Note: the PDK is modified. The flow below ran on ASAP7 with modified .lib files, in which the cells' delays, pin capacitances and power were randomly rescaled. The results are therefore not those of the original ASAP7. The other PDK files (.lef, .gds, wire RC) are unchanged.

### src/rtl/muldiv_unit_if.sv
// Request/write-back bundle for muldiv_unit.
// master: the issuing pipeline / writeback arbiter side; slave: the unit.
interface muldiv_unit_if #(
   parameter int REG_WIDTH = 64
);
   logic                 in_valid;
   logic                 in_ready;
   logic [2:0]           funct3;
   logic [REG_WIDTH-1:0] op_a;
   logic [REG_WIDTH-1:0] op_b;
   logic [4:0]           rd_in;
   logic                 kill;
   logic                 wb_grant;
   logic                 busy;
   logic [4:0]           rd;
   logic [REG_WIDTH-1:0] rd_din;
   logic                 reg_write;

   modport master (
      output in_valid, funct3, op_a, op_b, rd_in, kill, wb_grant,
      input  in_ready, busy, rd, rd_din, reg_write
   );

   modport slave (
      input  in_valid, funct3, op_a, op_b, rd_in, kill, wb_grant,
      output in_ready, busy, rd, rd_din, reg_write
   );
endinterface

### src/rtl/muldiv_unit.sv
// Iterative RISC-V M-extension multiply/divide unit.
// Multiply: one shift-add step per cycle; divide: one restoring
// shift-subtract step per cycle. Operands are converted to magnitudes on
// accept and the sign is restored in the last CALC cycle.
// Optional macro MULDIV_EARLY_OUT_EN: divide-by-zero, signed overflow and
// multiply-by-zero skip CALC and go straight to DONE.
// REG_WIDTH must be even and >= 8.
module muldiv_unit #(
   parameter int REG_WIDTH = 64
) (
   input logic          clk,
   input logic          rst_n,
   muldiv_unit_if.slave bus
);
   localparam int W  = REG_WIDTH;
   localparam int CW = $clog2(W) + 1;

   typedef enum logic [1:0] {IDLE, CALC, DONE} state_t;

   state_t          state_reg, state_next;
   logic [2:0]      funct3_reg;
   logic [4:0]      rd_reg;
   logic [CW-1:0]   count_reg;
   // hi/lo: product high/low for multiply, remainder/quotient for divide.
   logic [W-1:0]    hi_reg, lo_reg;
   // multiplicand for multiply, divisor for divide
   logic [W-1:0]    opnd_reg;
   logic [W-1:0]    rd_din_reg;
   logic            neg_res_reg;   // negate product / quotient
   logic            neg_rem_reg;   // negate remainder (dividend was negative)

   logic            accept;
   logic            reg_write_c;
   logic            is_div_in, a_signed_in, b_signed_in;
   logic            neg_a_in, neg_b_in, b_zero_in;
   logic [W-1:0]    mag_a_in, mag_b_in;
   logic            early_in;
   logic [W-1:0]    early_res;
   logic [W:0]      mul_sum, div_trial;
   logic [W-1:0]    step_hi, step_lo;
   logic [W-1:0]    hi_carry;
   logic [W-1:0]    fixed_res;

   // Operand decode: signedness, sign flags and magnitudes of the request.
   always_comb begin
      is_div_in   = bus.funct3[2];
      a_signed_in = (bus.funct3 == 3'b001) || (bus.funct3 == 3'b010) ||
                    (bus.funct3 == 3'b100) || (bus.funct3 == 3'b110);
      b_signed_in = (bus.funct3 == 3'b001) || (bus.funct3 == 3'b100) ||
                    (bus.funct3 == 3'b110);
      neg_a_in    = a_signed_in && bus.op_a[W-1];
      neg_b_in    = b_signed_in && bus.op_b[W-1];
      mag_a_in    = neg_a_in ? (~bus.op_a + 1'b1) : bus.op_a;
      mag_b_in    = neg_b_in ? (~bus.op_b + 1'b1) : bus.op_b;
      b_zero_in   = (bus.op_b == '0);
   end

`ifdef MULDIV_EARLY_OUT_EN
   logic ovf_in;

   // Special cases whose result is known at accept time.
   always_comb begin
      ovf_in    = !bus.funct3[0] && (bus.op_a == {1'b1, {(W-1){1'b0}}}) &&
                  (bus.op_b == '1);
      early_in  = 1'b0;
      early_res = '0;
      if (is_div_in) begin
         if (b_zero_in) begin
            early_in  = 1'b1;
            early_res = bus.funct3[1] ? bus.op_a : '1;
         end else if (ovf_in) begin
            early_in  = 1'b1;
            early_res = bus.funct3[1] ? '0 : bus.op_a;
         end
      end else if ((bus.op_a == '0) || b_zero_in) begin
         early_in = 1'b1;
      end
   end
`else
   assign early_in  = 1'b0;
   assign early_res = '0;
`endif

   // One iteration step for multiply (shift-add) and divide (restoring).
   always_comb begin
      mul_sum   = {1'b0, hi_reg} + (lo_reg[0] ? {1'b0, opnd_reg} : '0);
      div_trial = {hi_reg, lo_reg[W-1]} - {1'b0, opnd_reg};
      step_hi   = '0;
      step_lo   = '0;
      if (funct3_reg[2]) begin
         // A zero divisor never underflows, so the quotient fills with ones
         // and the remainder collects the whole dividend.
         if (!div_trial[W]) begin
            step_hi = div_trial[W-1:0];
            step_lo = {lo_reg[W-2:0], 1'b1};
         end else begin
            step_hi = {hi_reg[W-2:0], lo_reg[W-1]};
            step_lo = {lo_reg[W-2:0], 1'b0};
         end
      end else begin
         step_hi = mul_sum[W:1];
         step_lo = {mul_sum[0], lo_reg[W-1:1]};
      end
   end

   // Sign fix and result selection from the finished magnitudes.
   always_comb begin
      // High half of -{hi,lo}: the +1 only carries into hi when lo is zero.
      hi_carry  = ~hi_reg + W'(lo_reg == '0);
      fixed_res = '0;
      case (funct3_reg)
         3'b000:                 fixed_res = lo_reg;
         3'b001, 3'b010, 3'b011: fixed_res = neg_res_reg ? hi_carry : hi_reg;
         3'b100, 3'b101:         fixed_res = neg_res_reg ? (~lo_reg + 1'b1) : lo_reg;
         default:                fixed_res = neg_rem_reg ? (~hi_reg + 1'b1) : hi_reg;
      endcase
   end

   // State register.
   always_ff @(posedge clk or negedge rst_n) begin
      if (!rst_n) state_reg <= IDLE;
      else        state_reg <= state_next;
   end

   // Next-state and write strobe; kill beats both in_valid and wb_grant.
   always_comb begin
      state_next  = state_reg;
      accept      = 1'b0;
      reg_write_c = 1'b0;
      case (state_reg)
         IDLE: begin
            if (bus.in_valid && !bus.kill) begin
               accept     = 1'b1;
               state_next = early_in ? DONE : CALC;
            end
         end
         CALC: begin
            if (bus.kill)                      state_next = IDLE;
            else if (count_reg == CW'(W))      state_next = DONE;
         end
         DONE: begin
            // x0 results are dropped but DONE still waits for the grant.
            reg_write_c = bus.wb_grant && !bus.kill && (rd_reg != 5'd0);
            if (bus.kill || bus.wb_grant)      state_next = IDLE;
         end
         default: state_next = IDLE;
      endcase
   end

   // Datapath: latch operands on accept, iterate in CALC, sign fix at the end.
   always_ff @(posedge clk or negedge rst_n) begin
      if (!rst_n) begin
         funct3_reg  <= '0;
         rd_reg      <= '0;
         count_reg   <= '0;
         hi_reg      <= '0;
         lo_reg      <= '0;
         opnd_reg    <= '0;
         rd_din_reg  <= '0;
         neg_res_reg <= 1'b0;
         neg_rem_reg <= 1'b0;
      end else begin
         case (state_reg)
            IDLE: begin
               if (accept) begin
                  funct3_reg  <= bus.funct3;
                  rd_reg      <= bus.rd_in;
                  count_reg   <= '0;
                  hi_reg      <= '0;
                  // A zero divisor keeps the quotient all ones for DIV too.
                  neg_res_reg <= (neg_a_in ^ neg_b_in) && !(is_div_in && b_zero_in);
                  neg_rem_reg <= neg_a_in;
                  if (is_div_in) begin
                     lo_reg   <= mag_a_in;
                     opnd_reg <= mag_b_in;
                  end else begin
                     lo_reg   <= mag_b_in;
                     opnd_reg <= mag_a_in;
                  end
                  if (early_in) rd_din_reg <= early_res;
               end
            end
            CALC: begin
               if (count_reg == CW'(W)) begin
                  rd_din_reg <= fixed_res;
               end else begin
                  hi_reg    <= step_hi;
                  lo_reg    <= step_lo;
                  count_reg <= count_reg + 1'b1;
               end
            end
            default: ;
         endcase
      end
   end

   assign bus.in_ready  = (state_reg == IDLE);
   assign bus.busy      = (state_reg != IDLE);
   assign bus.rd        = rd_reg;
   assign bus.rd_din    = rd_din_reg;
   assign bus.reg_write = reg_write_c;

endmodule

### src/flat_wrapper.sv
// flat-port wrapper written by rule: the top's interface ports become plain ports
module muldiv_unit_flat 
#(
   parameter int REG_WIDTH = 64
)
  (clk, rst_n, bus_in_valid, bus_funct3, bus_op_a, bus_op_b, bus_rd_in, bus_kill, bus_wb_grant, bus_in_ready, bus_busy, bus_rd, bus_rd_din, bus_reg_write);
  muldiv_unit_if #(.REG_WIDTH(REG_WIDTH)) bus_i ();
  input logic clk;
  input logic rst_n;
  input wire logic [$bits(bus_i.in_valid)-1:0] bus_in_valid;
  input wire logic [$bits(bus_i.funct3)-1:0] bus_funct3;
  input wire logic [$bits(bus_i.op_a)-1:0] bus_op_a;
  input wire logic [$bits(bus_i.op_b)-1:0] bus_op_b;
  input wire logic [$bits(bus_i.rd_in)-1:0] bus_rd_in;
  input wire logic [$bits(bus_i.kill)-1:0] bus_kill;
  input wire logic [$bits(bus_i.wb_grant)-1:0] bus_wb_grant;
  output wire logic [$bits(bus_i.in_ready)-1:0] bus_in_ready;
  output wire logic [$bits(bus_i.busy)-1:0] bus_busy;
  output wire logic [$bits(bus_i.rd)-1:0] bus_rd;
  output wire logic [$bits(bus_i.rd_din)-1:0] bus_rd_din;
  output wire logic [$bits(bus_i.reg_write)-1:0] bus_reg_write;
  assign bus_i.in_valid = bus_in_valid;
  assign bus_i.funct3 = bus_funct3;
  assign bus_i.op_a = bus_op_a;
  assign bus_i.op_b = bus_op_b;
  assign bus_i.rd_in = bus_rd_in;
  assign bus_i.kill = bus_kill;
  assign bus_i.wb_grant = bus_wb_grant;
  assign bus_in_ready = bus_i.in_ready;
  assign bus_busy = bus_i.busy;
  assign bus_rd = bus_i.rd;
  assign bus_rd_din = bus_i.rd_din;
  assign bus_reg_write = bus_i.reg_write;
  muldiv_unit #(.REG_WIDTH(REG_WIDTH)) u_core (.clk(clk), .rst_n(rst_n), .bus(bus_i));
endmodule
### config.mk
export PLATFORM = asap7
export DESIGN_NAME = muldiv_unit_flat
export DESIGN_NICKNAME = d
export VERILOG_FILES = /design/src/rtl/muldiv_unit_if.sv /design/src/rtl/muldiv_unit.sv /design/src/flat_wrapper.sv
export SDC_FILE = /design/constraint.sdc
export NUM_CORES = 1
export LEC_CHECK = 0
export BC_NLDM_LIB_FILES = /design/modified/asap7sc7p5t_AO_RVT_FF_nldm_211120.lib /design/modified/asap7sc7p5t_INVBUF_RVT_FF_nldm_220122.lib /design/modified/asap7sc7p5t_OA_RVT_FF_nldm_211120.lib /design/modified/asap7sc7p5t_SIMPLE_RVT_FF_nldm_211120.lib /design/modified/asap7sc7p5t_SEQ_RVT_FF_nldm_220123.lib
export BUFFER_PORTS_ARGS = -buffer_cell BUFx2_ASAP7_75t_R
export CAP_MARGIN = 30
export CORE_MARGIN = 2
export CORE_UTILIZATION = 56
export CORNER = BC
export CTS_CLUSTER_SIZE = 12
export DETAILED_ROUTE_END_ITERATION = 8
export PLACE_DENSITY = 0.86
export SYNTH_ARGS = -nofsm -noshare
export SYNTH_HDL_FRONTEND = slang
export SYNTH_SLANG_ARGS = --single-unit
### constraint.sdc
# times in ps, capacitances in fF
create_clock -name clk -period 1570 [get_ports clk]
set_input_delay 235.5 -clock clk [delete_from_list [all_inputs] [get_ports clk]]
set_output_delay 235.5 -clock clk [all_outputs]
set_load 2 [all_outputs]
### asap7_excerpts/config.mk
# Some lines of asap7/config.mk
# The design's config.mk overrides what is set with ?=.
export DONT_USE_CELLS          = *x1p*_ASAP7* *xp*_ASAP7*
export DONT_USE_CELLS          += SDF* ICG*
export IO_PLACER_H             ?= M4
export IO_PLACER_V             ?= M5
export PLACE_DENSITY ?= 0.60
export MIN_ROUTING_LAYER       ?= M2
export MIN_CLK_ROUTING_LAYER   ?= M4
export MAX_ROUTING_LAYER       ?= M7
### asap7_excerpts/tech.lef
# Some lines of asap7/lef/asap7_tech_1x_201209.lef
LAYER M2
  TYPE ROUTING ;
  DIRECTION HORIZONTAL ;
  WIDTH 0.018 ;
  PITCH 0.045 0.036 ;
END M2
LAYER M3
  TYPE ROUTING ;
  DIRECTION VERTICAL ;
  PITCH 0.036 ;
  WIDTH 0.018 ;
END M3
LAYER M4
  TYPE ROUTING ;
  DIRECTION HORIZONTAL ;
  PITCH 0.048 ;
  WIDTH 0.024 ;
END M4
LAYER M5
  TYPE ROUTING ;
  DIRECTION VERTICAL ;
  PITCH 0.048 ;
  WIDTH 0.024 ;
END M5
LAYER M6
  TYPE ROUTING ;
  DIRECTION HORIZONTAL ;
  PITCH 0.064 ;
  WIDTH 0.032 ;
END M6
LAYER M7
  TYPE ROUTING ;
  DIRECTION VERTICAL ;
  PITCH 0.064 ;
  WIDTH 0.032 ;
  TYPE ROUTING ;
  DIRECTION VERTICAL ;
END M7
# Some lines of asap7/lef/asap7sc7p5t_28_R_1x_220121a.lef
SITE asap7sc7p5t
  CLASS CORE ;
  SIZE 0.054 BY 0.270 ;
END asap7sc7p5t
### asap7_excerpts/setRC.tcl
# Some lines of asap7/setRC.tcl
# Resistance in kohm and capacitance in fF, per um of wire. Final timing uses extracted values instead.
set_layer_rc -layer M2 -resistance 4.62311E-02 -capacitance 1.84542E-01
set_layer_rc -layer M3 -resistance 3.63251E-02 -capacitance 1.53955E-01
set_layer_rc -layer M4 -resistance 2.03083E-02 -capacitance 1.89434E-01
set_layer_rc -layer M5 -resistance 1.93005E-02 -capacitance 1.71593E-01
set_layer_rc -layer M6 -resistance 1.18619E-02 -capacitance 1.76146E-01
set_layer_rc -layer M7 -resistance 1.25311E-02 -capacitance 1.47030E-01
set_wire_rc -signal -resistance 3.23151E-02 -capacitance 1.73323E-01
set_wire_rc -clock -resistance 5.13971E-02 -capacitance 1.44549E-01
### asap7_excerpts/modified/cells.lib
/* Modified .lib (not the original ASAP7 values) */
/* An excerpt, not the whole library; the values are the modified ones that the flow read. It holds,
   for a selection of cell families, the type with the most total area after synthesis of the first
   run. It also covers part of the worst setup path after synthesis of the first run. Some of that
   path's arcs have their delay table, with only the index points near the path's slews and loads.
   Of an arc's conditions, only those that set its delay on the path are kept. Further tables are
   examples, with their first few index points only. All files have the units and conditions of the
   first. Other cells, attributes and tables are omitted. */
/* /design/modified/asap7sc7p5t_AO_RVT_FF_nldm_211120.lib (modified) */
library (asap7sc7p5t_AO_RVT_FF_nldm_211120) {
  delay_model : table_lookup;
  capacitive_load_unit (1,ff);
  leakage_power_unit : "1pW";
  time_unit : "1ps";
  voltage_unit : "1V";
  input_threshold_pct_fall : 50;
  input_threshold_pct_rise : 50;
  nom_voltage : 0.77;
  output_threshold_pct_fall : 50;
  output_threshold_pct_rise : 50;
  slew_lower_threshold_pct_fall : 10;
  slew_lower_threshold_pct_rise : 10;
  slew_upper_threshold_pct_fall : 90;
  slew_upper_threshold_pct_rise : 90;
  lu_table_template (delay_template_7x7_x1) {
    variable_1 : input_net_transition;
    variable_2 : total_output_net_capacitance;
  }
  power_lut_template (power_template_7x7_x1) {
    variable_1 : input_transition_time;
    variable_2 : total_output_net_capacitance;
  }
  cell (AO21x1_ASAP7_75t_R) {
    area : 0.08748;
    leakage_power () {
      value : 211.599;
    }
    pin (Y) {
      direction : output;
      function : "(A1 * A2) + (B)";
      internal_power () {
        related_pin : "B";
        when : "(!A1 * !A2)";
        rise_power (power_template_7x7_x1) {
          index_1 ("5, 10, 20");
          index_2 ("0.72, 1.44");
          values ( \
            "0.10837, 0.113468", \
            "0.103166, 0.107361", \
            "0.10012, 0.103922" \
          );
        }
      }
    }
    pin (A1) {
      direction : input;
      capacitance : 0.731609;
      rise_capacitance : 0.731609;
      fall_capacitance : 0.721684;
    }
    pin (A2) {
      direction : input;
      capacitance : 0.748324;
      rise_capacitance : 0.748324;
      fall_capacitance : 0.748121;
    }
    pin (B) {
      direction : input;
      capacitance : 0.748666;
      rise_capacitance : 0.739645;
      fall_capacitance : 0.748666;
    }
  }
  cell (AO21x2_ASAP7_75t_R) {
    area : 0.10206;
    pin (Y) {
      direction : output;
      function : "(A1 * A2) + (B)";
      timing () {
        related_pin : "A2";
        timing_sense : positive_unate;
        timing_type : combinational;
        cell_fall (delay_template_7x7_x1) {
          index_1 ("10, 20");
          index_2 ("1.44, 2.88");
          values ( \
            "30.1624, 34.2914", \
            "35.2495, 39.323" \
          );
        }
      }
    }
    pin (A1) {
      direction : input;
      capacitance : 0.731169;
      rise_capacitance : 0.731169;
      fall_capacitance : 0.72323;
    }
    pin (A2) {
      direction : input;
      capacitance : 0.749958;
      rise_capacitance : 0.749869;
      fall_capacitance : 0.749958;
    }
    pin (B) {
      direction : input;
      capacitance : 0.750257;
      rise_capacitance : 0.741767;
      fall_capacitance : 0.750257;
    }
  }
}
/* /design/modified/asap7sc7p5t_INVBUF_RVT_FF_nldm_220122.lib (modified) */
library (asap7sc7p5t_INVBUF_RVT_FF_nldm_211120) {
  lu_table_template (delay_template_7x7_x1) {
    variable_1 : input_net_transition;
    variable_2 : total_output_net_capacitance;
  }
  cell (BUFx2_ASAP7_75t_R) {
    area : 0.0729;
    leakage_power () {
      value : 129.598;
    }
    pin (Y) {
      direction : output;
      function : "A";
      timing () {
        related_pin : "A";
        timing_sense : positive_unate;
        timing_type : combinational;
        cell_rise (delay_template_7x7_x1) {
          index_1 ("5, 10");
          index_2 ("1.44, 2.88");
          values ( \
            "13.988, 16.5089", \
            "15.6688, 18.1833" \
          );
        }
      }
    }
    pin (A) {
      direction : input;
      capacitance : 0.525108;
      rise_capacitance : 0.525108;
      fall_capacitance : 0.524802;
    }
  }
  cell (INVx1_ASAP7_75t_R) {
    area : 0.04374;
    leakage_power () {
      value : 58.0568;
    }
    pin (Y) {
      direction : output;
      function : "!A";
      timing () {
        related_pin : "A";
        timing_sense : negative_unate;
        timing_type : combinational;
        cell_rise (delay_template_7x7_x1) {
          index_1 ("5, 10, 20");
          index_2 ("0.72, 1.44, 2.88");
          values ( \
            "6.02323, 8.31348, 12.7982", \
            "7.73729, 10.2637, 14.7282", \
            "10.163, 13.5189, 18.8069" \
          );
        }
      }
    }
    pin (A) {
      direction : input;
      capacitance : 0.738413;
      rise_capacitance : 0.738372;
      fall_capacitance : 0.738413;
    }
  }
}
/* /design/modified/asap7sc7p5t_OA_RVT_FF_nldm_211120.lib (modified) */
library (asap7sc7p5t_OA_RVT_FF_nldm_211120) {
  lu_table_template (delay_template_7x7_x1) {
    variable_1 : input_net_transition;
    variable_2 : total_output_net_capacitance;
  }
  cell (OA21x2_ASAP7_75t_R) {
    area : 0.10206;
    leakage_power () {
      value : 314.925;
    }
    pin (Y) {
      direction : output;
      function : "(A1 * B) + (A2 * B)";
      timing () {
        related_pin : "A1";
        timing_sense : positive_unate;
        timing_type : combinational;
        cell_rise (delay_template_7x7_x1) {
          index_1 ("5, 10");
          index_2 ("1.44, 2.88");
          values ( \
            "21.6187, 25.1166", \
            "23.6388, 27.1375" \
          );
        }
      }
    }
    pin (A1) {
      direction : input;
      capacitance : 0.593623;
      rise_capacitance : 0.585715;
      fall_capacitance : 0.593623;
    }
    pin (A2) {
      direction : input;
      capacitance : 0.62255;
      rise_capacitance : 0.62255;
      fall_capacitance : 0.622484;
    }
    pin (B) {
      direction : input;
      capacitance : 0.610868;
      rise_capacitance : 0.610868;
      fall_capacitance : 0.604082;
    }
  }
}
/* /design/modified/asap7sc7p5t_SIMPLE_RVT_FF_nldm_211120.lib (modified) */
library (asap7sc7p5t_SIMPLE_RVT_FF_nldm_250407) {
  lu_table_template (delay_template_7x7) {
    variable_1 : input_net_transition;
    variable_2 : total_output_net_capacitance;
  }
  power_lut_template (power_template_7x7) {
    variable_1 : input_transition_time;
    variable_2 : total_output_net_capacitance;
  }
  cell (AND2x2_ASAP7_75t_R) {
    area : 0.08748;
    cell_leakage_power : 159.018;
    leakage_power () {
      value : 159.018;
    }
    pin (Y) {
      direction : output;
      function : "(A * B)";
      timing () {
        related_pin : "B";
        timing_sense : positive_unate;
        timing_type : combinational;
        cell_fall (delay_template_7x7) {
          index_1 ("10, 20");
          index_2 ("1.44, 2.88, 5.76");
          values ( \
            "17.5958, 20.1308, 24.4518", \
            "21.2096, 23.7274, 28.0674" \
          );
        }
      }
    }
    pin (A) {
      direction : input;
      capacitance : 0.63339;
      rise_capacitance : 0.63339;
      fall_capacitance : 0.620744;
    }
    pin (B) {
      direction : input;
      capacitance : 0.646252;
      rise_capacitance : 0.645276;
      fall_capacitance : 0.646252;
    }
  }
  cell (MAJx2_ASAP7_75t_R) {
    area : 0.13122;
    cell_leakage_power : 242.261;
    leakage_power () {
      value : 242.261;
    }
    pin (Y) {
      direction : output;
      function : "(A * B) + (A * C) + (B * C)";
      timing () {
        related_pin : "A";
        timing_sense : positive_unate;
        timing_type : combinational;
        cell_rise (delay_template_7x7) {
          index_1 ("5, 10");
          index_2 ("1.44, 2.88");
          values ( \
            "32.8218, 37.8997", \
            "35.6744, 40.7445" \
          );
        }
      }
    }
    pin (A) {
      direction : input;
      capacitance : 0.600681;
      rise_capacitance : 0.600681;
      fall_capacitance : 0.600403;
    }
    pin (B) {
      direction : input;
      capacitance : 1.13814;
      rise_capacitance : 1.12808;
      fall_capacitance : 1.13814;
    }
    pin (C) {
      direction : input;
      capacitance : 0.980125;
      rise_capacitance : 0.977804;
      fall_capacitance : 0.980125;
    }
  }
  cell (NAND2x1_ASAP7_75t_R) {
    area : 0.08748;
    cell_leakage_power : 99.311;
    leakage_power () {
      value : 99.311;
    }
    pin (Y) {
      direction : output;
      function : "(!A) + (!B)";
      timing () {
        related_pin : "A";
        timing_sense : negative_unate;
        timing_type : combinational;
        cell_rise (delay_template_7x7) {
          index_1 ("5, 10, 20");
          index_2 ("0.72, 1.44, 2.88");
          values ( \
            "8.29779, 10.4402, 14.6048", \
            "10.0516, 12.2068, 16.3997", \
            "13.1549, 15.7193, 20.0775" \
          );
        }
      }
    }
    pin (A) {
      direction : input;
      capacitance : 0.992662;
      rise_capacitance : 0.992662;
      fall_capacitance : 0.961685;
    }
    pin (B) {
      direction : input;
      capacitance : 0.994106;
      rise_capacitance : 0.992625;
      fall_capacitance : 0.994106;
    }
  }
  cell (NOR2x1_ASAP7_75t_R) {
    area : 0.08748;
    cell_leakage_power : 123.857;
    leakage_power () {
      value : 123.857;
    }
    pin (Y) {
      direction : output;
      function : "(!A * !B)";
      timing () {
        related_pin : "A";
        timing_sense : negative_unate;
        timing_type : combinational;
        cell_rise (delay_template_7x7) {
          index_1 ("5, 10, 20");
          index_2 ("0.72, 1.44");
          values ( \
            "10.5026, 13.4267", \
            "12.3891, 15.4065", \
            "14.8195, 18.4171" \
          );
        }
      }
    }
    pin (A) {
      direction : input;
      capacitance : 0.926024;
      rise_capacitance : 0.894838;
      fall_capacitance : 0.926024;
    }
    pin (B) {
      direction : input;
      capacitance : 0.938561;
      rise_capacitance : 0.938561;
      fall_capacitance : 0.936895;
    }
  }
  cell (OR3x1_ASAP7_75t_R) {
    area : 0.08748;
    cell_leakage_power : 99.7452;
    leakage_power () {
      value : 99.7452;
    }
    pin (Y) {
      direction : output;
      function : "(A) + (B) + (C)";
    }
    pin (A) {
      direction : input;
      capacitance : 0.575252;
      rise_capacitance : 0.575252;
      fall_capacitance : 0.574171;
    }
    pin (B) {
      direction : input;
      capacitance : 0.539605;
      rise_capacitance : 0.529285;
      fall_capacitance : 0.539605;
    }
    pin (C) {
      direction : input;
      capacitance : 0.568716;
      rise_capacitance : 0.557183;
      fall_capacitance : 0.568716;
    }
  }
  cell (OR4x1_ASAP7_75t_R) {
    area : 0.10206;
    pin (Y) {
      direction : output;
      function : "(A) + (B) + (C) + (D)";
      timing () {
        related_pin : "C";
        timing_sense : positive_unate;
        timing_type : combinational;
        cell_fall (delay_template_7x7) {
          index_1 ("10, 20, 40");
          index_2 ("0.72, 1.44, 2.88");
          values ( \
            "48.1822, 53.5187, 62.2788", \
            "51.4688, 56.7986, 65.5592", \
            "57.0027, 62.5339, 71.4043" \
          );
        }
      }
    }
    pin (A) {
      direction : input;
      capacitance : 0.578098;
      rise_capacitance : 0.578098;
      fall_capacitance : 0.576734;
    }
    pin (B) {
      direction : input;
      capacitance : 0.540008;
      rise_capacitance : 0.529887;
      fall_capacitance : 0.540008;
    }
    pin (C) {
      direction : input;
      capacitance : 0.538854;
      rise_capacitance : 0.527706;
      fall_capacitance : 0.538854;
    }
    pin (D) {
      direction : input;
      capacitance : 0.55479;
      rise_capacitance : 0.54267;
      fall_capacitance : 0.55479;
    }
  }
  cell (TIEHIx1_ASAP7_75t_R) {
    area : 0.04374;
    cell_leakage_power : 1.53943;
    leakage_power () {
      value : 1.53943;
    }
    pin (H) {
      direction : output;
      function : "1";
    }
  }
  cell (XNOR2x2_ASAP7_75t_R) {
    area : 0.16038;
    cell_leakage_power : 230.004;
    leakage_power () {
      value : 230.004;
    }
    pin (Y) {
      direction : output;
      function : "(A * B) + (!A * !B)";
      internal_power () {
        related_pin : "B";
        rise_power (power_template_7x7) {
          index_1 ("5, 10");
          index_2 ("1.44, 2.88, 5.76");
          values ( \
            "1.25563, 1.27545, 1.29227", \
            "1.24364, 1.26227, 1.28012" \
          );
        }
      }
    }
    pin (A) {
      direction : input;
      capacitance : 1.07142;
      rise_capacitance : 1.06507;
      fall_capacitance : 1.07142;
    }
    pin (B) {
      direction : input;
      capacitance : 1.0042;
      rise_capacitance : 1.0042;
      fall_capacitance : 0.909035;
    }
  }
  cell (XOR2x2_ASAP7_75t_R) {
    area : 0.16038;
    pin (Y) {
      direction : output;
      function : "(A * !B) + (!A * B)";
      timing () {
        related_pin : "B";
        timing_sense : positive_unate;
        timing_type : combinational;
        when : "!A";
        cell_fall (delay_template_7x7) {
          index_1 ("5, 10");
          index_2 ("1.44, 2.88");
          values ( \
            "33.7831, 38.4217", \
            "35.9348, 40.5709" \
          );
        }
      }
    }
    pin (A) {
      direction : input;
      capacitance : 0.985868;
      rise_capacitance : 0.909532;
      fall_capacitance : 0.985868;
    }
    pin (B) {
      direction : input;
      capacitance : 1.07092;
      rise_capacitance : 1.07092;
      fall_capacitance : 1.06445;
    }
  }
}
/* /design/modified/asap7sc7p5t_SEQ_RVT_FF_nldm_220123.lib (modified) */
library (asap7sc7p5t_SEQ_RVT_FF_nldm_220123) {
  lu_table_template (delay_template_7x7) {
    variable_1 : input_net_transition;
    variable_2 : total_output_net_capacitance;
  }
  power_lut_template (passive_power_template_7x1) {
    variable_1 : input_transition_time;
  }
  cell (DFFASRHQNx1_ASAP7_75t_R) {
    area : 0.37908;
    leakage_power () {
      value : 295.54;
    }
    pin (QN) {
      direction : output;
      function : "IQN";
      timing () {
        related_pin : "CLK";
        timing_sense : non_unate;
        timing_type : rising_edge;
        cell_rise (delay_template_7x7) {
          index_1 ("5, 10");
          index_2 ("0.72, 1.44, 2.88");
          values ( \
            "51.7215, 56.6661, 64.8276", \
            "53.8426, 58.8014, 66.9668" \
          );
        }
      }
    }
    pin (CLK) {
      direction : input;
      capacitance : 0.598751;
      rise_capacitance : 0.598751;
      fall_capacitance : 0.59852;
      internal_power () {
        when : "(!D * !RESETN * !SETN * !QN)";
        rise_power (passive_power_template_7x1) {
          index_1 ("5, 10");
          values ( \
            "0.464955, 0.458227" \
          );
        }
      }
    }
    pin (D) {
      direction : input;
      capacitance : 0.741881;
      rise_capacitance : 0.741881;
      fall_capacitance : 0.738408;
    }
    pin (RESETN) {
      direction : input;
      capacitance : 0.955462;
      rise_capacitance : 0.955462;
      fall_capacitance : 0.952361;
    }
    pin (SETN) {
      direction : input;
      capacitance : 1.38571;
      rise_capacitance : 1.38291;
      fall_capacitance : 1.38571;
    }
    ff (IQN,IQNN) {
      clear : "!SETN";
      clocked_on : "CLK";
      next_state : "!D";
      preset : "!RESETN";
    }
  }
}
The following results are with the modified .lib, not the original.
# == The excerpt's cells in the synthesized netlist of the first run ==
# synth_cell_usage
lib_cell,n,area_um2
DFFASRHQNx1,275,104.247
XNOR2x2,419,67.199
AO21x1,492,43.040
AND2x2,407,35.604
BUFx2,411,29.962
OA21x2,285,29.087
NAND2x1,269,23.532
XOR2x2,138,22.132
NOR2x1,190,16.621
OR3x1,189,16.534
INVx1,307,13.428
MAJx2,55,7.217
OR4x1,38,3.878
AO21x2,1,0.102
TIEHIx1,1,0.044
other types (28),1252,153.207
total,4729,565.835

# == Cell delays on the worst setup path before layout of the first run ==
# Ideal clock, no wire load.
# synth_path_start
path_type,input to register
port_arrival_ps,235.5
# synth_path_arcs
lib_cell,arc,edges,input_transition_ps,load_fF,arc_delay_ps
OR5x1,E to Y,fall to fall,0.0,2.44,69.6
OR4x2,C to Y,fall to fall,37.9,3.05,75.1
OR4x1,A to Y,fall to fall,31.0,3.34,68.9
OR3x2,A to Y,fall to fall,43.1,4.04,70.3
OR4x1,C to Y,fall to fall,32.4,1.73,62.2
OR5x1,E to Y,fall to fall,28.7,2.35,76.8
OR3x1,C to Y,fall to fall,37.2,0.65,45.1
AND2x2,B to Y,fall to fall,16.1,1.06,19.1
XOR2x2,B to Y,fall to fall,7.5,1.29,34.4
AO222x2,C2 to Y,fall to fall,14.7,0.75,50.2
AO21x2,A2 to Y,fall to fall,15.8,0.74,31.1
# synth_capture
t_arrival_ps,838.3
required_time_ps,1561.1
path_slack_ps,722.8

The following results are with the modified .lib, not the original.
==> results list, run 1 <==
* Total wire length after detailed routing: 18900 um
- Post-cts resize count: 0
- Most frequent cell on the critical path: OR3x1
- In this run the number of cells on the critical path is 12.
* Vias in the first global route: 42007
* Pin count of the biggest net entering global routing: 130
- The number of different library cells used by synthesis comes to 43.
- Source-to-sink clock delay at the later pin of the worst-skew pair: 89 ps
- The worst hold path terminates at u_core.bus.rd_din[17]$_DFFE_PN0P_.
- In the global route stage, overall resource usage came out at 16.8%.
* Delay of the slowest cell on the worst path: 97 ps
- Area taken by multi-input logic gates: 418 um2
* Slowest cell on the critical path: OR5x1
* Hold violation total from the final report: 0
- Post-CTS clock slew at the launch and capture registers of the worst setup and hold paths: 12 ps
* Post-route fraction of the period consumed by the critical path: 52.9%
* Post-DP HPWL: 14700 um
* Number of buffers added to fix hold violations after cts: 0
- After routing, the total negative slack on setup checks comes to 0 ps.
* Number of max-cap violations: 0
- Max transition margin: -4.89%
- For this block, the initial DRC count from the detailed router was 1977.
- For the worst setup path, the data arrival time is 888 ps.
- Cell area after placement: 577 um2
- Die extent in x: 35.8 um
- 0 antenna diodes ended up in the layout.
- Proportion of synthesized chip area in sequential cells: 18.4%
* Shortest clock period the worst path allows after layout: 831 ps
- Setup slack on the worst reg-to-reg path comes out at 760 ps.
* Antenna Nets Post-Route: 0
- Flops & latches, synth: 275
- The initialized floorplan defines 117 standard-cell rows.
* Launch point of the worst hold path: u_core.bus.rd_din[17]$_DFFE_PN0P_
- First-pass GRT wire length: 26400 um
- Clock tree synthesis inserted a total of 27 buffers.
- Across the routed clock network, the largest skew measured is 11.2 ps.
* Fraction of layout cells with a size suffix above 1: 42.8%
- Setup repair after global routing left no endpoint under its margin.
* Cell Pwr Density: 5500 mW/mm2
* Failing checks: max-slew violations
- The congestion estimate from routability-driven global placement came to 0.686.
- After detailed routing, the number of remaining DRC violations is 0.
* Fmax: 1.20 GHz
- After filler insertion, the fill cell instance count of the layout stands at 5053.
- The startpoint identified for the worst register-to-register timing path is u_core.lo_reg[0]$_DFFE_PN0P_.
* Total number of yosys warnings: 1
- For this configuration, the core starts out at a cell density of 56.5%.
* Async set or reset register ratio after synthesis: 100%
* Area taken by flip-flops and latches: 104 um2
* Die boundary height: 35.8 um
- For the pin with the worst max-slew slack, the measured transition is 336 ps.
- Along the worst hold path, the cell count comes to 1.
- Number of instances in the synthesized netlist: 4729
- The cell area that synthesis handed to floorplanning was 566 um2.
- The analysis attributes to cell leakage a power of 0.709 uW.
- Setup violations, final: 0
- Floorplan core area: 0.00100 mm2
- Together, buffers and inverters on the worst path number 1.
* Main area contributors after synthesis: DFFASRHQNx1 (18%), XNOR2x2 (12%), AO21x1 (7.6%), AND2x2 (6.3%), BUFx2 (5.3%)
* Post-CTS setup-driven buffer insertion count: 0
- In the routed layout, each cell is associated on average with a via count of 9.70.
- Reg-to-reg endpoint: u_core.hi_reg[61]$_DFFE_PN0P_
- Sort of element at the end of the critical path: flip-flop
* Slew Viols, Final: 33
* Synth area leader: DFFASRHQNx1
- The tree built by TritonCTS fans out to 275 sinks.
- CTS root buf: BUFx8
- In this run the number of H-tree levels came out at 1.
* PortBufs: 212
- VDD IR-drop max: 0.00261 V
- Dividing the synthesized area by the synthesized cell count gives 0.120 um2.
* Vias after detailed routing: 50200
- The kind of cell with the highest combined delay along the critical path is simple AND/OR/NAND/NOR gates.
* Dominant register cell in the synthesized netlist: DFFASRHQNx1
- Summed over all layers, the global routing overflow is 0.
* Area share of the largest cell type after synthesis: 18.4%
- Class of the most critical setup path: input pin to flip-flop
* Area added between synthesis and finish: 3.58%
- Maximum fanout count along the critical path: 8
- STA puts the critical path data required time at 1627 ps.
* Net count reported at finish: 5022
- Routed WL per cell: 3.64 um
* Post-layout instance area: 586 um2
- STA classifies the critical path startpoint as an input pin.
* Sum of internal, switching and leakage power: 3220 uW
* Number of cells traversed by the worst register-to-register path: 12
- 213 I/O pins were placed.
- Floorplan die area: 0.00128 mm2
- The longest clock path from root to sink contains 3 buffers.
- TritonCTS clock tree: built
- The path class of the tightest hold or removal check is flip-flop to flip-flop.
- The run finished, with violations left.
- Critical path, cell by cell: BUFx2 > OR5x1 > OR5x1 > OR5x1 > OR3x1 > OR3x1 > OR3x1 > AND2x2 > XNOR2x2 > OR3x1 > OA211x2 > AOI21x1
* Initial DRT Pass Iterations: 5
cell type report:
type	instances	area share [%]
clock inverters	2	0.0920
inverters	307	2.30
repair buffers	258	3.49
clock buffers	29	1.44
tie cells	275	2.05
flip-flops and latches	275	17.8
well taps	293	1.46
multi-input cells	3735	71.4
per-stage QoR:
step	instances	utilization, %	setup slack (ps)	hold WS, ps
after floorplan	5003	-	723	58.2
after global placement	5141	57.6	671	62.2
after detailed placement	5142	57.6	664	62.8
after CTS	5173	58.5	753	63.1
after global routing	5174	58.5	734	64.0
final	5174	58.5	739	63.1
cell usage in the layout, fill, tap and decap left out, drive strengths merged, types with 138 or more instances in the layout:
cell / count
AO21: 493
XNOR2: 419
AND2: 407
INV: 308
BUF: 287
OA21: 285
DFFASRHQN: 275
TIEHI: 275
NAND2: 269
OA211: 233
NOR2: 190
OR3: 190
AND3: 166
XOR2: 138
worst max path at each step:
stage / to / slack (ps) / from
after floorplan: u_core.lo_reg[57]$_DFFE_PN0P_ / 723 / bus_op_a[3]
after global placement: u_core.lo_reg[59]$_DFFE_PN0P_ / 671 / bus_op_b[0]
after detailed placement: u_core.lo_reg[59]$_DFFE_PN0P_ / 664 / bus_op_b[0]
after CTS: u_core.lo_reg[59]$_DFFE_PN0P_ / 753 / bus_op_b[0]
after global routing: u_core.lo_reg[57]$_DFFE_PN0P_ / 734 / bus_op_a[3]
final: u_core.lo_reg[59]$_DFFE_PN0P_ / 739 / bus_op_b[0]
kinds of logic (layout without fill, tap and decap cells):
logic type	Yosys count	count (layout)	synth area share [%]
other	1	275	0.00773
AND/OR/NAND/NOR	1542	1542	24.7
buffers and inverters	718	596	7.67
XOR/XNOR	557	557	15.8
adder cells (fa/ha/maj)	57	57	1.35
flip-flops	275	275	18.4
AO/OA/AOI/OAI	1579	1579	32.1
synth_stat cells, types with 10 or more instances:
cell type / number
NOR3x1: 10
AO32x1: 87
OAI21x1: 95
AND2x2: 407
AND5x1: 46
BUFx2: 411
AND4x1: 95
XNOR2x2: 419
MAJx2: 55
AO22x1: 27
INVx1: 307
AO222x2: 42
AOI211x1: 29
OA211x2: 233
OR2x2: 111
AOI21x1: 85
OA222x2: 29
XOR2x2: 138
OA21x2: 285
OR5x1: 12
AO21x1: 492
NOR2x1: 190
OAI22x1: 20
DFFASRHQNx1: 275
AO221x1: 76
OA31x2: 22
AND3x1: 166
OR3x1: 189
AO31x2: 21
OA22x2: 16
NAND2x1: 269
OR4x1: 38
routing by layer:
layer  global-route usage, %  share of wire, %  up-vias  wire length, um
M7                     0.248              0.17        -               32
M3                      32.7                46     6200             8610
M2                      34.6                26    26203             4850
M5                      5.94               6.2       56             1180
M1                         -                 -    16874                -
M4                      8.94                22      857             4140
M6                    0.0998              0.24       10               46
report_power, final:
part           switching (uW)  internal (uW)  leakage, uW
logic                    1070           1180        0.648
registers                 236            429       0.0477
clock network             125            184       0.0133
worst reg2reg max path, delay by kind of cell, from the launching register on:
family                 cells  stage delay [ps]
AO/OA/AOI/OAI              6              323
buffers and inverters      2              201
AND/OR/NAND/NOR            3              152
flip-flops                 1               59
XOR/XNOR                   1               50
No activity file was read; power rests on OpenSTA's default activity.
==> run 2, diff against run 1 <==
--- a/config.mk
+++ b/config.mk
@@ -13,7 +13,7 @@
 export CORNER = BC
 export CTS_CLUSTER_SIZE = 12
 export DETAILED_ROUTE_END_ITERATION = 8
-export PLACE_DENSITY = 0.86
+export PLACE_DENSITY = 0.89
 export SYNTH_ARGS = -nofsm -noshare
 export SYNTH_HDL_FRONTEND = slang
 export SYNTH_SLANG_ARGS = --single-unit
==> constraint.sdc (replaced) <==
# times in ps, capacitances in fF
create_clock -name clk -period 730 [get_ports clk]
set_input_delay 109.5 -clock clk [delete_from_list [all_inputs] [get_ports clk]]
set_output_delay 109.5 -clock clk [all_outputs]
set_load 2 [all_outputs]
The following results are with the modified .lib, not the original.
==> run 2 against run 1 <==
  * The run now ends clean
  * Sequential share of layout area is 0.24 points lower
  * Setup slack worse by 710 ps
  * Critical path depth is 2 higher
  * Core utilization is 0.82 points higher
  * Sequential power is 83% higher
  * Flip-flop and latch count stayed put
  * Non-clock buffer count is 101 higher
  * Total power is 120% higher
  * Register-to-register slack worse by 730 ps
  * Via count is 3.1% higher
  * Clock power is 110% higher
  * Critical path type is now flip-flop to flip-flop
  * Critical endpoint is now u_core.hi_reg[56]$_DFFE_PN0P_
  * Highest routed layer unchanged
==> results list, run 2 (synthesized netlist as in run 1, its figures left out) <==
- The post-layout total power was 7010 uW (+120%).
- Post-CTS clock slew at the launch and capture registers of the worst setup and hold paths: 13 ps (about the same)
* Clock Sink Count: 275 (unchanged)
- The area of the core is 0.00100 mm2 (unchanged).
* Number of vias per cell: 9.81 (+1.1%)
* Leakage power summed over all cells: 0.721 uW (+1.7%)
* Die extent in x: 35.8 um (unchanged)
* First-pass GRT wire length: 27000 um (+2.1%)
- STA classifies the critical path endpoint as a flip-flop.
- Post-CTS setup-driven buffer insertion count: 0 (unchanged)
- CTS H-Tree Depth: 1 (unchanged)
- Unrepaired setup endpoints after global routing: false
- The worst setup path is of the flip-flop to flip-flop kind.
* Most frequent cells in the layout: AO21x1 (492), XNOR2x2 (419), AND2x2 (407)
* Total clock buffers created by CTS: 26 (-3.7%)
* Fraction of layout cells with a size suffix above 1: 43.9% (+1.1 points)
* TritonCTS clock tree: built
- Starting Density: 56.5% (unchanged)
- Net count reported at finish: 5122 (+2.0%)
- The biggest cell delay along the critical path is 68 ps (-28 ps).
- Cell Pwr Density: 11800 mW/mm2 (+110%)
* Fmax: 1.43 GHz
- The final setup violation count was 0 (unchanged).
- Crit path launch type: flip-flop
* Fill cell total of the finished layout: 4930 (-2.4%)
- The total inserted antenna cells is 0 (unchanged).
- The setup total negative slack came to 0 ps (unchanged).
- The largest vdd supply drop is 0.00476 V (+83%).
- The max-capacitance violation count was 0 (unchanged).
- The y dimension of the die was 35.8 um (unchanged).
- In this run the clock root is driven by a BUFx8.
- The count of port buffers added during placement was 212 (unchanged).
- Setup WS pre-CTS: 3.01 ps (-660 ps)
* Routed WL per cell: 3.66 um (+0.55%)
- The number of hold-repair buffers added at the cts stage was 0 (unchanged).
- The site row count is 117 (unchanged).
* Vias in the first global route: 43115 (+2.6%)
* Count of pins on the block boundary: 213 (unchanged)
* Post-cts resize count: 0 (unchanged)
- Hold Crit Class: input pin to async pin
* Gr ovfl total: 0 (unchanged)
* Critical path depth in cells: 14 (+2)
* Post-detailed-route DRC marker count: 0 (unchanged)
- The maximum number of pins on one net before global-route repair came to 134 (+3.1%).
- Kind of cell adding the most delay to the critical path: compound AO/OA/AOI/OAI gates
* Number of cells traversed by the worst register-to-register path: 14 (+2)
- Initial DRT Pass Iterations: 5 (unchanged)
* Setup skew after layout: 12.1 ps (+0.895 ps)
- Hold Slack: 18.4 ps (-44.7 ps)
- Of the available clock period, the critical path in the final layout requires 96.0%.
* Hold violation total from the final report: 0 (unchanged)
- Crit path required time: 802 ps (-825 ps)
- Drt initial violations: 1737 (-12%)
- Shortest clock period the worst path allows after layout: 701 ps
- Total wire length after detailed routing: 19300 um (+2.5%)
- The worst-case setup margin in the final layout was 28.9 ps (-710 ps).
- Overall fraction of global-route tracks in use: 17.1% (+0.35 points)
* Antenna Nets Post-Route: 0 (unchanged)
- Source-to-sink clock delay at the later pin of the worst-skew pair: 89 ps (about the same)
* Post-DP HPWL: 15200 um (+3.1%)
- Last weighted congestion value of the routability-driven placer: 0.730 (+6.4%)
* Slowest cell on the critical path: DFFASRHQNx1
* Slew at the pin closest to its max-slew limit: 314 ps (-21.4 ps)
- The routed via count was 51734 (+3.1%).
- Leading cell type in the layout, fill and taps excluded: AO21x1
- The signal arrival time at the worst endpoint was 773 ps (-115 ps).
- The area growth from synthesis to layout is 5.02%.
- Critical path, cell by cell: BUFx3 > BUFx6f > BUFx3 > NOR2x1 > XNOR2x2 > AO32x1 > AND2x2 > AND5x1 > AO32x1 > NOR2x1 > OA21x2 > OA21x2 > XNOR2x2 > AO222x2
* Total buffers and inverters traversed by the critical path: 3 (+2)
- Maximum fanout count along the critical path: 51 (+43)
- Floorplan die area: 0.00128 mm2 (unchanged)
- Maximum number of buffers from clock root to sink: 3 (unchanged)
- The worst-case headroom to the max-slew limit is 1.80% (+6.7 points).
- Slew Viols, Final: 0 (-100%)
* Status: completed
run 2: cell count changes in the layout (fill, tap and decap cells not counted), sizes merged:
cell  before  now
INV      308  307
BUF      287  386
run 2: area by class of cell:
| cell class | count | area, um2 | share of cell area (%) |
|---|---|---|---|
| tap | 293 | 8.54 | 1.44 |
| clock buffer | 27 | 7.99 | 1.34 |
| timing repair buffer | 359 | 29.2 | 4.91 |
| inverter | 307 | 13.5 | 2.27 |
| sequential | 275 | 104 | 17.5 |
| tie | 275 | 12.0 | 2.02 |
| multi-input combinational | 3735 | 418 | 70.4 |
| clock inverter | 1 | 0.437 | 0.0736 |
run 2: final timing paths:
path	from	end	slack, ps
worst max-delay path	u_core.lo_reg[0]$_DFFE_PN0P_	u_core.hi_reg[56]$_DFFE_PN0P_	29
worst min-delay path	rst_n	u_core.bus.rd_din[52]$_DFFE_PN0P_	18
worst max register to register	u_core.lo_reg[0]$_DFFE_PN0P_	u_core.hi_reg[56]$_DFFE_PN0P_	29
worst min register to register	u_core.bus.rd_din[21]$_DFFE_PN0P_	u_core.bus.rd_din[21]$_DFFE_PN0P_	63
max in group asynchronous	rst_n	u_core.hi_reg[7]$_DFFE_PN0P_	519
min in group clk	bus_kill	u_core.state_reg[1]$_DFFE_PN0P_	31
run 2: power breakdown:
| group | total [uW] | switching, uW | internal, uW |
|---|---|---|---|
| combinational | 5150 | 2580 | 2580 |
| clock | 637 | 262 | 375 |
| sequential | 1220 | 296 | 923 |
run 2: metrics by stage:
stage,area [um2],util [%],instances
floorplan,578,-,5003
global placement,586,58.5,5244
detailed placement,586,58.5,5244
CTS,594,59.3,5272
global route,594,59.3,5272
finish,594,59.3,5272
run 2: per-layer routing:
| layer | share of wire, % | wire length (um) | track usage, % | vias to the layer above |
|---|---|---|---|---|
| M7 | 0.021 | 4 | 0.0348 | - |
| M6 | 0.30 | 57 | 0.128 | 4 |
| M5 | 7.1 | 1370 | 6.61 | 56 |
| M4 | 22 | 4340 | 9.23 | 1035 |
| M3 | 46 | 8800 | 33.6 | 6888 |
| M2 | 25 | 4740 | 34.5 | 26679 |
| M1 | - | - | - | 17072 |
==> run 3, diff against run 2 <==
--- a/config.mk
+++ b/config.mk
@@ -8,12 +8,15 @@
 export BC_NLDM_LIB_FILES = /design/modified/asap7sc7p5t_AO_RVT_FF_nldm_211120.lib /design/modified/asap7sc7p5t_INVBUF_RVT_FF_nldm_220122.lib /design/modified/asap7sc7p5t_OA_RVT_FF_nldm_211120.lib /design/modified/asap7sc7p5t_SIMPLE_RVT_FF_nldm_211120.lib /design/modified/asap7sc7p5t_SEQ_RVT_FF_nldm_220123.lib
 export BUFFER_PORTS_ARGS = -buffer_cell BUFx2_ASAP7_75t_R
 export CAP_MARGIN = 30
+export CELL_PAD_IN_SITES_DETAIL_PLACEMENT = 2
+export CELL_PAD_IN_SITES_GLOBAL_PLACEMENT = 2
 export CORE_MARGIN = 2
-export CORE_UTILIZATION = 56
+export CORE_UTILIZATION = 38
 export CORNER = BC
 export CTS_CLUSTER_SIZE = 12
 export DETAILED_ROUTE_END_ITERATION = 8
-export PLACE_DENSITY = 0.89
+export PLACE_DENSITY = 0.91
+export RECOVER_POWER = 50
 export SYNTH_ARGS = -nofsm -noshare
 export SYNTH_HDL_FRONTEND = slang
 export SYNTH_SLANG_ARGS = --single-unit
The following results are with the modified .lib, not the original.
==> run 3 against run 2 <==
  * The flow now finishes with violations (max-capacitance violations, max-slew violations)
  * Fmax is 3.3% lower
  * Critical path depth unchanged
  * Combinational power grew 4.7%
  * Clock power rose by 5.7%
  * Critical path type unchanged
  * Critical endpoint is now u_core.hi_reg[55]$_DFFE_PN0P_
  * Largest power group unchanged
==> results list, run 3 (synthesized netlist as in run 1, its figures left out) <==
- The area of the multi-input gates is 418 um2 (about the same).
- Row cnt: 142 (+21%)
* Last weighted congestion value of the routability-driven placer: 0.683 (-6.4%)
- The worst-case headroom to the max-slew limit is -32.8% (-35 points).
- The final max-slew violation count is 129 (+129).
- Hold Crit Class: input pin to flip-flop
- On the critical path, the stage with the largest delay is an instance of DFFASRHQNx1.
* Area added between synthesis and finish: 6.52%
- The number of buffers inserted to repair setup after CTS came to 0 (unchanged).
- Gr ovfl total: 0 (unchanged)
- The signal arrival time at the worst endpoint came to 786 ps (+13 ps).
- In the layout the commonest cells are AO21x1 (492), XNOR2x2 (419), AND2x2 (407).
- Setup WS pre-CTS: -9.77 ps (-12.8 ps)
- Most frequent cell on the critical path: BUFx6f
- The die width is 42.6 um (+19%).
- Routed M4 length: 4040 um (-6.8%)
- The setup total negative slack came to 0 ps (unchanged).
- Pin count of the biggest net entering global routing: 99 (-26%)
* Floorplan die area: 0.00181 mm2 (+42%)
* Area taken by flip-flops and latches: 104 um2 (unchanged)
- The number of hold-repair buffers added at the cts stage came to 0 (unchanged).
- The total wirelength of the detailed-routed design is 23700 um (+23%).
* Reg2Reg Launch Point: u_core.lo_reg[0]$_DFFE_PN0P_
- Unrepaired setup endpoints after global routing: false
- The final period demand of the worst path came to 725 ps (+24.0 ps).
- The critical path in this run is classified as flip-flop to flip-flop.
* Sort of element at the end of the critical path: flip-flop
- The total count of hold-check failures in the final report is 0 (unchanged).
* Cell Pwr Density: 12100 mW/mm2 (+2.2%)
- Number of max-cap violations: 1 (+1)
* Leading cell type in the layout, fill and taps excluded: AO21x1
- For hold timing, the worst endpoint is u_core.state_reg[1]$_DFFE_PN0P_.
- The layout net count came to 5189 (+1.3%).
- The I/O pin count is 213 (unchanged).
- The final worst-path cycle share was 99.3% (+3.3 points).
* Worst Slack Setup Final: 4.87 ps (-24.0 ps)
* Total clock buffers created by CTS: 27 (+3.8%)
- The clock net sink count came to 275 (unchanged).
- First-pass GRT wire length: 32500 um (+21%)
- Setup violations, final: 0 (unchanged)
- The average via count per standard cell is 9.68 (-1.4%).
* Post-CTS clock slew at the launch and capture registers of the worst setup and hold paths: 12 ps (about the same)
* Vias in the first global route: 46347 (+7.5%)
* Worst setup slack for register-to-register paths: 5 ps (-24 ps)
* Maximum fanout count along the critical path: 65 (+27%)
- Floorplan core area: 0.00148 mm2 (+47%)
* Slew at the pin closest to its max-slew limit: 425 ps (+111 ps)
* Cells on Worst Hold Path: 2
* Kind of cell adding the most delay to the critical path: compound AO/OA/AOI/OAI gates
* Failing checks: max-capacitance violations, max-slew violations
- Leakage power summed over all cells: 0.730 uW (+1.2%)
- The number of filler cells placed in the layout came to 9100 (+85%).
* Number of cells traversed by the worst register-to-register path: 14 (unchanged)
- The peak clock frequency supported by timing came to 1.38 GHz (-3.3%).
- Drt initial violations: 1546 (-11%)
- The number of nets with antenna violations after detailed routing was 0 (unchanged).
* Delay of the slowest cell on the worst path: 73 ps (+5 ps)
* Overall fraction of global-route tracks in use: 14.9% (-2.2 points)
- The final core utilization came to 40.8% (-19 points).
- WL M3: 11200 um (+27%)
* Starting Density: 38.3% (-18 points)
- The post-layout total power came to 7260 uW (+3.6%).
* Reg-to-reg endpoint: u_core.hi_reg[55]$_DFFE_PN0P_
- The count of port buffers added during placement was 212 (unchanged).
* Vias after detailed routing: 52300 (+1.1%)
- TritonCTS clock tree: built
- Status: complete, but fails checks
- The half-perimeter wire length after detailed placement came to 19200 um (+26%).
- Source-to-sink clock delay at the later pin of the worst-skew pair: 89 ps (about the same)
- STA classifies the critical path startpoint as a flip-flop.
- VDD IR-drop max: 0.00310 V (-35%)
- The maximum clock path buffer count came to 3 (unchanged).
* Post-cts resize count: 0 (unchanged)
- The total inserted antenna cells was 0 (unchanged).
- The share of final-layout standard cells stronger than drive strength 1 was 44.6% (+0.72 points).
* Post-detailed-route DRC marker count: 0 (unchanged)
- Die boundary height: 42.6 um (+19%)
* Launch point of the worst hold path: bus_kill
- The required time of the critical path came to 791 ps (-11 ps).
- Initial DRT Pass Iterations: 5 (unchanged)
* Setup skew after layout: 14.2 ps (+2.05 ps)
- Critical path, cell by cell: BUFx6f > BUFx6f > BUFx6f > NOR2x1 > XNOR2x2 > AO32x1 > AND2x2 > AND2x2 > AO221x1 > AO21x1 > AO211x2 > AO21x1 > XOR2x2 > AO221x1
- The number of buffers and inverters on the critical path came to 3 (unchanged).
- Wire length on M2: 7450 um (+57%)
* CTS H-Tree Depth: 1 (unchanged)
- Routed WL per cell: 4.38 um (+20%)
- CTS root buf: BUFx8
run 3: layout make-up:
class / count / area share [%]
flip-flops and latches: 275 / 17.3
clock inverters: 2 / 0.111
multi-input cells: 3735 / 69.4
tie cells: 275 / 2.00
inverters: 307 / 2.24
repair buffers: 425 / 5.80
well taps: 356 / 1.72
clock buffers: 28 / 1.44
run 3: worst max path at each step:
stage                                            start                       endpoint  slack [ps]  cells past startpoint
final                     u_core.lo_reg[0]$_DFFE_PN0P_  u_core.hi_reg[55]$_DFFE_PN0P_           5                     14
after global routing      u_core.lo_reg[0]$_DFFE_PN0P_  u_core.hi_reg[61]$_DFFE_PN0P_           8                     12
after global placement                     bus_op_a[3]  u_core.lo_reg[57]$_DFFE_PN0P_          -2                     12
after floorplan                            bus_op_a[3]  u_core.lo_reg[57]$_DFFE_PN0P_           9                     11
after CTS                 u_core.lo_reg[0]$_DFFE_PN0P_  u_core.hi_reg[57]$_DFFE_PN0P_          23                     12
after detailed placement                   bus_op_a[2]  u_core.lo_reg[57]$_DFFE_PN0P_         -10                     12
run 3: where the power goes:
| group | total [uW] | internal [uW] | switching [uW] |
|---|---|---|---|
| Clock | 673 | 407 | 266 |
| Combinational | 5390 | 2640 | 2760 |
| Sequential | 1200 | 924 | 272 |
run 3: stage by stage:
| stage | area (um2) | std cells | hold WS, ps |
|---|---|---|---|
| final | 603 | 5403 | 30.8 |
| after global placement | 594 | 5373 | 61.9 |
| after floorplan | 578 | 5003 | 58.2 |
| after global routing | 603 | 5403 | 25.9 |
| after CTS | 603 | 5403 | 10.1 |
| after detailed placement | 594 | 5373 | 62.0 |
run 3: routing by layer:
layer	part of all wire, %	GRT usage, %	vias up
M1	-	-	17207
M2	31	31.8	29544
M3	47	30.2	4983
M4	17	7.41	514
M5	3.4	3.07	44
M6	0.52	0.510	8
M7	0.19	0.244	-
